File: src/rtl/apb_initiator.sv
// apb_initiator: single-command APB initiator with per-access wait timeout and one-cycle completion pulse
module apb_initiator #(
    parameter logic [7:0] TIMEOUT_CYCLES = 8'd255
) (
    input  logic       ini_clk,
    input  logic       ini_reset,
    input  logic       ini_cmd_valid,
    output logic       ini_cmd_ready,
    input  logic       ini_cmd_write,
    input  logic [7:0] ini_cmd_addr,
    input  logic [7:0] ini_cmd_wdata,
    output logic       ini_rsp_valid,
    output logic [7:0] ini_rsp_rdata,
    output logic       ini_rsp_timeout,
    output logic       ini_psel,
    output logic       ini_penable,
    output logic       ini_pwrite,
    output logic [7:0] ini_paddr,
    output logic [7:0] ini_pwdata,
    input  logic [7:0] ini_prdata,
    input  logic       ini_pready
);
    typedef enum logic [1:0] {IDLE, SETUP, ACCESS, DONE} state_t;
    state_t     state, state_nxt;
    logic [7:0] wait_cnt;
    logic       to_hit;
    logic       finish;
    assign to_hit = (TIMEOUT_CYCLES != 8'd0) && ({1'b0, wait_cnt} + 9'd1 == {1'b0, TIMEOUT_CYCLES});
    assign finish = (state == ACCESS) && (ini_pready || to_hit);
    // state register; reset wins over everything, aborting any transfer in flight
    always_ff @(posedge ini_clk) begin
        state <= ini_reset ? IDLE : state_nxt;
    end
    // next-state and bus/handshake strobes decoded from the current phase
    always_comb begin
        state_nxt     = state;
        ini_cmd_ready = 1'b0;
        ini_psel      = 1'b0;
        ini_penable   = 1'b0;
        ini_rsp_valid = 1'b0;
        case (state)
            IDLE: begin
                ini_cmd_ready = !ini_reset;
                state_nxt     = ini_cmd_valid ? SETUP : IDLE;
            end
            SETUP: begin
                ini_psel  = 1'b1;
                state_nxt = ACCESS;
            end
            ACCESS: begin
                ini_psel    = 1'b1;
                ini_penable = 1'b1;
                state_nxt   = finish ? DONE : ACCESS;
            end
            DONE: begin
                ini_rsp_valid = 1'b1;
                state_nxt     = IDLE;
            end
            default: state_nxt = IDLE;
        endcase
    end
    // command capture, wait counting and response capture; bus fields hold between transfers
    always_ff @(posedge ini_clk) begin
        if (ini_reset) begin
            ini_pwrite      <= 1'b0;
            ini_paddr       <= 8'h00;
            ini_pwdata      <= 8'h00;
            ini_rsp_rdata   <= 8'h00;
            ini_rsp_timeout <= 1'b0;
            wait_cnt        <= 8'h00;
        end else begin
            if (state == IDLE && ini_cmd_valid) begin
                ini_pwrite <= ini_cmd_write;
                ini_paddr  <= ini_cmd_addr;
                ini_pwdata <= ini_cmd_wdata;
            end
            if (state == SETUP)
                wait_cnt <= 8'h00;
            else if (state == ACCESS && !ini_pready)
                wait_cnt <= wait_cnt + 8'd1;
            if (finish) begin
                ini_rsp_rdata   <= (ini_pready && !ini_pwrite) ? ini_prdata : 8'h00;
                ini_rsp_timeout <= !ini_pready;
            end
        end
    end
endmodule
File: config.mk
export PLATFORM = ihp-sg13g2
export DESIGN_NAME = apb_initiator
export DESIGN_NICKNAME = d
export VERILOG_FILES = /design/src/rtl/apb_initiator.sv
export SDC_FILE = /design/constraint.sdc
export NUM_CORES = 1
export LEC_CHECK = 0
export BUFFER_PORTS_ARGS = -buffer_cell sg13g2_buf_4
export CORE_ASPECT_RATIO = 0.75
export CORE_MARGIN = 35
export CORE_UTILIZATION = 28
export DETAILED_ROUTE_END_ITERATION = 8
export GPL_ROUTABILITY_DRIVEN = 0
export GPL_TIMING_DRIVEN = 0
export PLACE_DENSITY_LB_ADDON = 0.08
export SETUP_SLACK_MARGIN = 0.02
export SYNTH_ARGS = -nofsm -noshare
export SYNTH_HDL_FRONTEND = slang
export SYNTH_SLANG_ARGS = --single-unit
File: constraint.sdc
create_clock -name ini_clk -period 0.95 [get_ports ini_clk]
set_input_delay 0.1425 -clock ini_clk [delete_from_list [all_inputs] [get_ports ini_clk]]
set_output_delay 0.1425 -clock ini_clk [all_outputs]
set_load 0.02 [all_outputs]
==> results of run 1 <==
[cell families after synthesis]
family	synth area share
AO/OA/AOI/OAI	0.123
other	0.00243
flip-flops	0.590
buffers and inverters	0.0400
AND/OR/NAND/NOR	0.206
XOR/XNOR	0.0388
[worst max-delay path by stage]
| stage | endpoint | slack (ns) | from | cells past startpoint |
|---|---|---|---|---|
| 3_5_place_dp | ini_rsp_rdata[2]$_SDFFE_PP0P_ | -0.30 | state[0]$_SDFF_PP0_ | 7 |
| 4_1_cts | ini_psel | -0.15 | state[0]$_SDFF_PP0_ | 7 |
| 2_1_floorplan | state[0]$_SDFF_PP0_ | -0.003 | wait_cnt[1]$_SDFFE_PP0P_ | 5 |
| 5_1_grt | state[0]$_SDFF_PP0_ | -0.09 | wait_cnt[3]$_SDFFE_PP0P_ | 6 |
| 3_3_place_gp | ini_paddr[2]$_SDFFE_PP0P_ | -0.16 | state[0]$_SDFF_PP0_ | 5 |
| 6_report | state[0]$_SDFF_PP0_ | -0.05 | wait_cnt[1]$_SDFFE_PP0P_ | 6 |
[stage by stage]
step / instances / hold WS [ns] / cell area [um^2]
2_1_floorplan: 207 / 0.248 / 3260
3_3_place_gp: 265 / 0.291 / 4100
3_5_place_dp: 275 / 0.296 / 4170
4_1_cts: 303 / 0.0683 / 4690
5_1_grt: 311 / 0.0543 / 4990
6_report: 311 / 0.0804 / 4990
[worst register-to-register path, stage delays in order (launching register included)]
cell      delay (ns)
dfrbpq_2        0.19
nand4_1         0.14
or4_1           0.21
buf_8           0.09
buf_16          0.07
a21o_1          0.12
a21oi_2         0.05
[power groups by stage]
stage	Combinational [W]	Sequential, W	Clock (W)
5_1_grt	0.000644	0.00218	0.000869
4_1_cts	0.000523	0.00218	0.000803
6_report	0.000595	0.00218	0.000769
2_1_floorplan	0.000148	0.00223	0
3_5_place_dp	0.000415	0.00220	0
3_3_place_gp	0.000400	0.00220	0
[synth_stat cells, drive strengths merged]
| cell | number | area share |
|---|---|---|
| nand2b | 4 | 0.012 |
| xor2 | 4 | 0.019 |
| or4 | 2 | 0.0097 |
| nor2b | 1 | 0.0030 |
| dfrbpq | 36 | 0.59 |
| inv | 5 | 0.0097 |
| nand3 | 10 | 0.030 |
| xnor2 | 4 | 0.019 |
| buf | 9 | 0.030 |
| nor3 | 3 | 0.012 |
| a22oi | 8 | 0.029 |
| nand4 | 2 | 0.0073 |
| a21o | 1 | 0.0042 |
| nor4 | 1 | 0.0036 |
| nand2 | 37 | 0.090 |
| a21oi | 28 | 0.087 |
| and2 | 4 | 0.012 |
| o21ai | 1 | 0.0030 |
| tiehi | 1 | 0.0024 |
| nor2 | 11 | 0.027 |
[final cells by class]
cell class              instances  area (um^2)
fillers                       588         4910
flip-flops and latches         36         1770
repair buffers                 89         1420
multi-input cells             121         1170
tie cells                      36          261
clock buffers                  12          152
plain buffers                   8          152
inverters                       5         41.7
clock inverters                 4         21.8
[layer usage]
| layer | share of wire | vias to the layer above | routed length, um |
|---|---|---|---|
| Metal2 | 0.53 | 685 | 4420 |
| Metal4 | 0.00084 | 0 | 7 |
| Metal3 | 0.47 | 6 | 3920 |
| Metal1 | - | 851 | - |
| Metal5 | 0 | - | 0 |
[cell usage in the layout, fill, tap and decap left out]
cell type,n
and2_1,3
xor2_1,4
inv_1,7
nand2_2,5
nand4_1,2
nand2b_2,2
buf_4,64
buf_8,12
and2_2,1
nor2_1,10
dfrbpq_2,6
or4_1,2
nor4_2,1
dfrbpq_1,30
buf_1,24
a21oi_1,25
tiehi,36
inv_8,1
xnor2_1,4
a21oi_2,3
nor3_2,3
nand2_1,32
nor2_2,1
inv_2,1
nor2b_1,1
a21o_1,1
o21ai_1,1
buf_16,7
buf_2,2
nand3_1,10
nand2b_1,2
a22oi_1,8
[flip-flops by register name, indices dropped and copies added (netlist names)]
| register | flops |
|---|---|
| ini_paddr | 8 |
| ini_pwdata | 8 |
| ini_pwrite | 1 |
| ini_rsp_rdata | 8 |
| ini_rsp_timeout | 1 |
| state | 2 |
| wait_cnt | 8 |
[repair_timing]
| action | 4_1_cts | 5_1_grt |
|---|---|---|
| gates resized for setup | 36 | 36 |
| setup endpoints to repair | 30 | 37 |
| setup buffers | 13 | 11 |
| pin swaps | 5 | 26 |
==> flow_metrics.env, run 1 <==
export IMPL_status="complete, but fails checks"
export IMPL_violations="negative setup slack"
export IMPL_cp_required_ns=1.05
export IMPL_grt_use_metal2=0.0822
export IMPL_syn_avg_cell_area_um2=17.4
export IMPL_postRouteAntennaNets=0
export IMPL_place_worst_setup_slack_ns=-0.296
export IMPL_fp_row_count=22
export IMPL_htreeDepth=3
export IMPL_cts_buffers=9
export IMPL_clockRootBuffer="buf_4"
export IMPL_grt_max_degree=9
export IMPL_yosys_register_bits=36
export IMPL_relSlewSlack=0.911
export IMPL_clock_skew_final_ns=0.00566
export IMPL_start_kind="register"
export IMPL_routed_via_density=4.96
export IMPL_grt_pass1_wl_mm=11.9
export IMPL_end_kind="register"
export IMPL_fmaxAchievable_ghz=0.999
export IMPL_antenna_found_initial=0
export IMPL_cts_tree="built"
export IMPL_cts_sinks=36
export IMPL_fp_coreArea_mm2=0.00990
export IMPL_r2r_setup_slack_ns=-0.05
export IMPL_hold_path_class="in -> reg"
export IMPL_p_sw_frac=0.187
export IMPL_yosysSeqAreaShare=0.590
export IMPL_first_iter_violations=45
export IMPL_die_area_mm2=0.0302
export IMPL_cpLargestDelayFamily="simple AND/OR/NAND/NOR gates"
export IMPL_slew_viol_final=0
export IMPL_whs_path_depth=3
export IMPL_num_io_pins=59
export IMPL_clk_latency_ns=0.23
export IMPL_grt_use_metal4=0
export IMPL_busiest_layer="Metal2"
export IMPL_worst_slew_pin_slew_ns=0.224
export IMPL_nets=335
export IMPL_total_power_w=0.00354
export IMPL_path_buf_inv=2
export IMPL_synth_warnings=1
export IMPL_start_util=0.302
export IMPL_worstReg2RegStart="wait_cnt[1]$_SDFFE_PP0P_"
export IMPL_fin_crit_ns=1.00
export IMPL_wirelength_mm=8.35
export IMPL_setup_viol=7
export IMPL_hold_violations=0
export IMPL_die_h_um=160
export IMPL_min_from="ini_cmd_wdata[1]"
export IMPL_rsz0062_at_grt="yes"
export IMPL_drive_above_1_share=0.350
export IMPL_p_int_w=0.00288
export IMPL_netlist_instances=172
export IMPL_min_period_over_period=1.05
export IMPL_cts_hold_buf=0
export IMPL_maxCapViolations=0
export IMPL_setup_tns_ns=-0.173
export IMPL_die_w_um=189
export IMPL_drcViolationCount=0
export IMPL_port_buffers=58
export IMPL_reg2reg_to="state[0]$_SDFF_PP0_"
export IMPL_wl_per_cell_um=26.9
export IMPL_max_clock_path_buffers=2
export IMPL_clk_pin_slew_ns=0.04
export IMPL_hold_end="ini_pwdata[1]$_SDFFE_PP0P_"
export IMPL_use_metal3=0.0652
export IMPL_vias=1542
export IMPL_insertedDiodeCount=0
export IMPL_hpwl_mm=6.29
export IMPL_netlist_cell_type_count=26
export IMPL_pwr_share_seq=0.615
export IMPL_reg2regPathDepth=6
export IMPL_worstPathMaxFanout=8
export IMPL_powerDensity_mw_per_mm2=709
export IMPL_n_tap_cell=0
export IMPL_area_delta_synth_final_pct=66.9
export IMPL_path_cells="nand4_1 -> or4_1 -> buf_8 -> buf_16 -> a21o_1 -> a21oi_2"
export IMPL_first_global_vias=1635
export IMPL_ir_worst_vdd_v=0.00921
export IMPL_p_sw_w=0.000661
export IMPL_drt_pass1_iterations=4
export IMPL_grt_usage=0.0365
export IMPL_arrival_ns=1.10
export IMPL_max_stage_delay_ns=0.21
export IMPL_gr_total_overflow=0
export IMPL_setup_ws_ns=-0.0508
export IMPL_cp_slowest_cell="or4_1"
export IMPL_crit_type="reg -> reg"
export IMPL_drv_fanout=0
export IMPL_pwr_share_clk=0.217
export IMPL_leakagePower_nw=342
export IMPL_final_util=0.504
export IMPL_syn_area_mm2=0.00299
export IMPL_p_comb_frac=0.168
No activity file was read; power rests on OpenSTA's default activity.
==> run 2: changes to the inputs <==
--- a/config.mk
+++ b/config.mk
@@ -7,11 +7,12 @@
 export LEC_CHECK = 0
 export BUFFER_PORTS_ARGS = -buffer_cell sg13g2_buf_4
 export CORE_ASPECT_RATIO = 0.75
-export CORE_MARGIN = 35
+export CORE_MARGIN = 20
 export CORE_UTILIZATION = 28
 export DETAILED_ROUTE_END_ITERATION = 8
 export GPL_ROUTABILITY_DRIVEN = 0
 export GPL_TIMING_DRIVEN = 0
+export HOLD_SLACK_MARGIN = 0.05
 export PLACE_DENSITY_LB_ADDON = 0.08
 export SETUP_SLACK_MARGIN = 0.02
 export SYNTH_ARGS = -nofsm -noshare
==> constraint.sdc (replaced) <==
create_clock -name ini_clk -period 0.95 [get_ports ini_clk]
set_input_delay 0 -clock ini_clk [delete_from_list [all_inputs] [get_ports ini_clk]]
set_output_delay 0 -clock ini_clk [all_outputs]
set_load 0.02 [all_outputs]
==> run 2 against run 1 <==
Effect of this change:
- the flow still finishes with violations (negative setup slack)
- clock skew increased by 0.00066 ns
- worst setup slack improved by 0.0053 ns
- worst hold slack improved by 0.019 ns
- die area decreased by 32%
- final cell count increased by 9.0%
- critical path type unchanged
- critical endpoint unchanged
==> flow_metrics.env, run 2 (same netlist as run 1, synthesis figures left out) <==
export IMPL_die_w_um=159
export IMPL_clk_latency_ns=0.23
export IMPL_violations="negative setup slack"
export IMPL_fmaxAchievable_ghz=1.00
export IMPL_setup_viol=5
export IMPL_p_int_w=0.00292
export IMPL_cp_slowest_cell="or4_1"
export IMPL_htreeDepth=3
export IMPL_worst_slew_pin_slew_ns=0.242
export IMPL_num_io_pins=59
export IMPL_end_kind="register"
export IMPL_area_delta_synth_final_pct=81.4
export IMPL_grt_max_degree=9
export IMPL_final_cell_mix="buf_4, tiehi, dfrbpq_1"
export IMPL_drcViolationCount=0
export IMPL_leakagePower_nw=327
export IMPL_n_tap_cell=0
export IMPL_powerDensity_mw_per_mm2=662
export IMPL_p_sw_frac=0.186
export IMPL_nets=363
export IMPL_wirelength_mm=7.51
export IMPL_hold_violations=0
export IMPL_cts_sinks=36
export IMPL_start_util=0.302
export IMPL_setup_ws_ns=-0.0455
export IMPL_routed_via_density=4.69
export IMPL_first_global_vias=1766
export IMPL_cpLargestDelayFamily="simple AND/OR/NAND/NOR gates"
export IMPL_place_area_mm2=0.00417
export IMPL_grt_usage=0.0518
export IMPL_vias=1591
export IMPL_hpwl_mm=5.43
export IMPL_drt_pass1_iterations=4
export IMPL_postRouteAntennaNets=0
export IMPL_slew_viol_final=0
export IMPL_min_period_over_period=1.05
export IMPL_path_buf_inv=2
export IMPL_cts_tree="built"
export IMPL_start_kind="register"
export IMPL_clock_skew_final_ns=0.00632
export IMPL_gr_total_overflow=0
export IMPL_drv_fanout=0
export IMPL_max_stage_delay_ns=0.21
export IMPL_fin_crit_ns=0.995
export IMPL_port_buffers=58
export IMPL_first_iter_violations=35
export IMPL_rsz0062_at_grt="yes"
export IMPL_max_clock_path_buffers=2
export IMPL_crit_type="reg -> reg"
export IMPL_cts_buffers=9
export IMPL_arrival_ns=1.10
export IMPL_status="complete, but fails checks"
export IMPL_fp_coreArea_mm2=0.00990
export IMPL_clockRootBuffer="buf_4"
export IMPL_ir_worst_vdd_v=0.0111
export IMPL_insertedDiodeCount=0
export IMPL_clk_pin_slew_ns=0.04
export IMPL_r2r_setup_slack_ns=-0.05
export IMPL_p_sw_w=0.000670
export IMPL_die_h_um=130
export IMPL_die_area_mm2=0.0206
export IMPL_final_area_mm2=0.00543
export IMPL_wl_per_cell_um=22.2
export IMPL_antenna_found_initial=0
export IMPL_p_comb_frac=0.180
export IMPL_pwr_share_clk=0.214
export IMPL_hold_path_class="in -> reg"
export IMPL_relSlewSlack=0.903
export IMPL_fillCellCount=545
export IMPL_cp_required_ns=1.06
export IMPL_pwr_share_seq=0.607
export IMPL_total_power_w=0.00359
export IMPL_path_cells="nand4_1 -> or4_1 -> buf_8 -> buf_16 -> a21o_1 -> a21oi_2"
export IMPL_final_common_cell="buf_4"
export IMPL_maxCapViolations=0
export IMPL_drive_above_1_share=0.354
export IMPL_grt_pass1_wl_mm=11.5
export IMPL_fp_row_count=22
export IMPL_worstPathMaxFanout=8
## run 2: cell types whose count changed in the layout (fill, tap and decap cells not counted), sizes merged
cell         change
dlygate4sd3     +28
## run 2: power by group through the flow
| stage | combinational [W] | sequential, W | clock (W) |
|---|---|---|---|
| floorplan | 0.000148 | 0.00223 | 0 |
| global placement | 0.000390 | 0.00220 | 0 |
| detailed placement | 0.000405 | 0.00220 | 0 |
| CTS | 0.000576 | 0.00218 | 0.000802 |
| global route | 0.000695 | 0.00218 | 0.000860 |
| finish | 0.000645 | 0.00218 | 0.000768 |
## run 2: final timing paths
kind / start / endpoint / cells past startpoint
setup / recovery: wait_cnt[1]$_SDFFE_PP0P_ / state[0]$_SDFF_PP0_ / 6
hold / removal: ini_cmd_valid / state[0]$_SDFF_PP0_ / 5
setup reg to reg: wait_cnt[1]$_SDFFE_PP0P_ / state[0]$_SDFF_PP0_ / 6
hold reg to reg: ini_paddr[6]$_SDFFE_PP0P_ / ini_paddr[6]$_SDFFE_PP0P_ / 2
## run 2: per-layer routing
layer	share of wire	wire (um)	vias up	GRT usage
Metal4	0.0032	24	0	0
Metal3	0.47	3530	4	0.0932
Metal1	-	-	908	-
Metal5	0	0	-	0
Metal2	0.53	3960	679	0.117
## run 2: worst reg2reg max path, delay by kind of cell, from the launching register on
family	cells	stage delay, ns
AO/OA/AOI/OAI	2	0.18
buffers and inverters	2	0.16
flip-flops	1	0.19
AND/OR/NAND/NOR	2	0.35
## run 2: area by class of cell
class                      count  area, um^2  share of cell area
buffer                         8         183              0.0338
clock buffer                  12         152              0.0281
clock inverter                 4        21.8             0.00401
inverter                       5        41.7             0.00769
multi-input combinational    121        1230               0.227
sequential                    36        1770               0.327
tie                           36         261              0.0481
timing repair buffer         117        1760               0.324
## run 2: metrics by stage
stage	cells	util	TNS (ns)	hold slack [ns]	setup WS, ns
floorplan	207	-	-0.00261	0.106	-0.00261
global placement	265	0.414	-1.89	0.174	-0.132
detailed placement	275	0.421	-6.05	0.174	-0.308
CTS	332	0.523	-0.489	0.0816	-0.0991
global route	339	0.548	-0.659	0.0808	-0.0963
finish	339	0.548	-0.138	0.0997	-0.0455
## run 2: repair_timing
| action | 4_1_cts | 5_1_grt |
|---|---|---|
| pin swaps | 19 | 25 |
| setup buffers | 14 | 8 |
| gates resized for setup | 40 | 32 |
| setup endpoints to repair | 29 | 33 |
| hold buffers | 28 | 0 |
| endpoints found under the hold margin | 28 | 0 |
==> run 3: changes to the inputs <==
--- a/config.mk
+++ b/config.mk
@@ -8,7 +8,7 @@
 export BUFFER_PORTS_ARGS = -buffer_cell sg13g2_buf_4
 export CORE_ASPECT_RATIO = 0.75
 export CORE_MARGIN = 20
-export CORE_UTILIZATION = 28
+export CORE_UTILIZATION = 46
 export DETAILED_ROUTE_END_ITERATION = 8
 export GPL_ROUTABILITY_DRIVEN = 0
 export GPL_TIMING_DRIVEN = 0
==> run 3 against run 2 <==
Effect of this change:
- the flow still finishes with violations (negative setup slack)
- clock power is 2% lower
- critical path depth stayed put
- sequential power hardly changed
- highest routed layer unchanged
- utilization is 32 points higher
- power is 3.1% lower
- largest power group unchanged
==> flow_metrics.env, run 3 (same netlist as run 1, synthesis figures left out) <==
export IMPL_drt_pass1_iterations=4
export IMPL_fp_row_count=17
export IMPL_grt_use_metal2=0.199
export IMPL_grt_max_degree=9
export IMPL_drive_above_1_share=0.286
export IMPL_arrival_ns=1.15
export IMPL_num_io_pins=59
export IMPL_max_stage_delay_ns=0.22
export IMPL_die_h_um=110
export IMPL_ir_worst_vdd_v=0.0122
export IMPL_wl_per_cell_um=23.1
export IMPL_routed_via_density=4.93
export IMPL_area_delta_synth_final_pct=72.3
export IMPL_fmaxAchievable_ghz=0.955
export IMPL_leakagePower_nw=104
export IMPL_powerDensity_mw_per_mm2=675
export IMPL_slew_viol_final=0
export IMPL_clockRootBuffer="buf_4"
export IMPL_fp_coreArea_mm2=0.00595
export IMPL_max_clock_path_buffers=2
export IMPL_crit_type="reg -> reg"
export IMPL_start_kind="register"
export IMPL_worstPathMaxFanout=7
export IMPL_final_util=0.866
export IMPL_first_iter_violations=107
export IMPL_grt_usage=0.0727
export IMPL_gr_total_overflow=0
export IMPL_postRouteAntennaNets=0
export IMPL_antenna_found_initial=0
export IMPL_maxCapViolations=0
export IMPL_busiest_layer="Metal2"
export IMPL_fillCellCount=189
export IMPL_clk_pin_slew_ns=0.04
export IMPL_cts_tree="built"
export IMPL_startpoint="wait_cnt[2]$_SDFFE_PP0P_"
export IMPL_hold_violations=0
export IMPL_die_w_um=133
export IMPL_die_area_mm2=0.0146
export IMPL_start_util=0.503
export IMPL_port_buffers=58
export IMPL_wirelength_mm=7.76
export IMPL_relSlewSlack=0.911
export IMPL_violations="negative setup slack"
export IMPL_status="complete, but fails checks"
export IMPL_hold_path_class="in -> reg"
export IMPL_htreeDepth=3
export IMPL_cp_slowest_cell="or4_1"
export IMPL_setup_viol=10
export IMPL_end_kind="register"
export IMPL_final_area_mm2=0.00516
export IMPL_whs_ns=0.0994
export IMPL_place_area_mm2=0.00417
export IMPL_insertedDiodeCount=0
export IMPL_vias=1657
export IMPL_path_cells="nand4_1 -> or4_1 -> buf_8 -> buf_16 -> o21ai_1 -> and2_1"
export IMPL_worstReg2RegStart="wait_cnt[2]$_SDFFE_PP0P_"
export IMPL_clk_latency_ns=0.23
export IMPL_nets=360
export IMPL_worst_slew_pin_slew_ns=0.223
export IMPL_grt_use_metal4=0
export IMPL_fin_crit_ns=1.05
export IMPL_n_tap_cell=0
export IMPL_rsz0062_at_grt="yes"
export IMPL_clock_skew_final_ns=0.00714
export IMPL_hpwl_mm=5.07
export IMPL_cts_sinks=36
export IMPL_final_cell_mix="buf_4, tiehi, nand2_1"
export IMPL_use_metal3=0.104
export IMPL_cts_buffers=9
export IMPL_cp_required_ns=1.06
export IMPL_drv_fanout=0
export IMPL_grt_pass1_wl_mm=11.6
export IMPL_drcViolationCount=0
export IMPL_min_period_over_period=1.10
export IMPL_first_global_vias=1738
export IMPL_min_from="ini_reset"
export IMPL_setup_ws_ns=-0.0966
export IMPL_final_common_cell="buf_4"
==> run 3: changes by cell type in the layout (fill, tap and decap cells not counted), moves of 3 or more <==
cell,before,now
a21oi_1,17,27
a21oi_2,11,1
buf_1,27,24
buf_16,6,2
buf_2,1,4
nand2_1,22,35
nand2_2,15,2
==> run 3: area by class of cell <==
cell class / instances / area [um^2] / share of cell area
timing repair buffer: 114 / 1690 / 0.327
multi-input combinational: 121 / 1130 / 0.219
sequential: 36 / 1770 / 0.344
clock inverter: 4 / 21.8 / 0.00422
buffer: 8 / 96.2 / 0.0186
clock buffer: 12 / 152 / 0.0296
inverter: 5 / 34.5 / 0.00669
tie: 36 / 261 / 0.0507
==> run 3: stage by stage <==
| step | setup WS [ns] | power, W | setup TNS, ns | std cells |
|---|---|---|---|---|
| global placement | -0.0993 | 0.00258 | -1.13 | 265 |
| detailed placement | -0.261 | 0.00260 | -4.75 | 275 |
| floorplan | -0.00261 | 0.00238 | -0.00261 | 207 |
| CTS | -0.0927 | 0.00347 | -0.358 | 329 |
| global route | -0.160 | 0.00360 | -1.47 | 336 |
| finish | -0.0966 | 0.00348 | -0.614 | 336 |
==> run 3: critical path: cells and delay by family, from the launching register on <==
family          cells  cell delay, ns
simple gates        3            0.47
flops               1            0.19
buf+inv             2            0.16
compound gates      1            0.11
==> run 3: power breakdown <==
part           switching (W)  internal [W]
Combinational       0.000239      0.000307
Clock               0.000360      0.000395
Sequential         0.0000349       0.00215
Total               0.000633       0.00285
==> run 3: layer usage <==
| metal | part of all wire | up-vias | routed length (um) |
|---|---|---|---|
| Metal2 | 0.58 | 733 | 4470 |
| Metal4 | 0.019 | 0 | 150 |
| Metal5 | 0 | - | 0 |
| Metal1 | - | 901 | - |
| Metal3 | 0.41 | 23 | 3150 |
==> run 3: final timing paths <==
path | to | slack [ns] | depth (start not counted)
max reg2reg | ini_rsp_timeout$_SDFFE_PP0P_ | -0.1 | 6
max | ini_rsp_timeout$_SDFFE_PP0P_ | -0.1 | 6
min reg2reg | ini_paddr[3]$_SDFFE_PP0P_ | 0.31 | 2
min | wait_cnt[7]$_SDFFE_PP0P_ | 0.1 | 3
==> run 3: timing repair <==
action,4_1_cts,5_1_grt
hold buffers,29,0
setup buffers,10,7
gates resized for setup,27,10
setup endpoints to repair,28,28
pin swaps,11,18
hold endpoints to repair,28,0
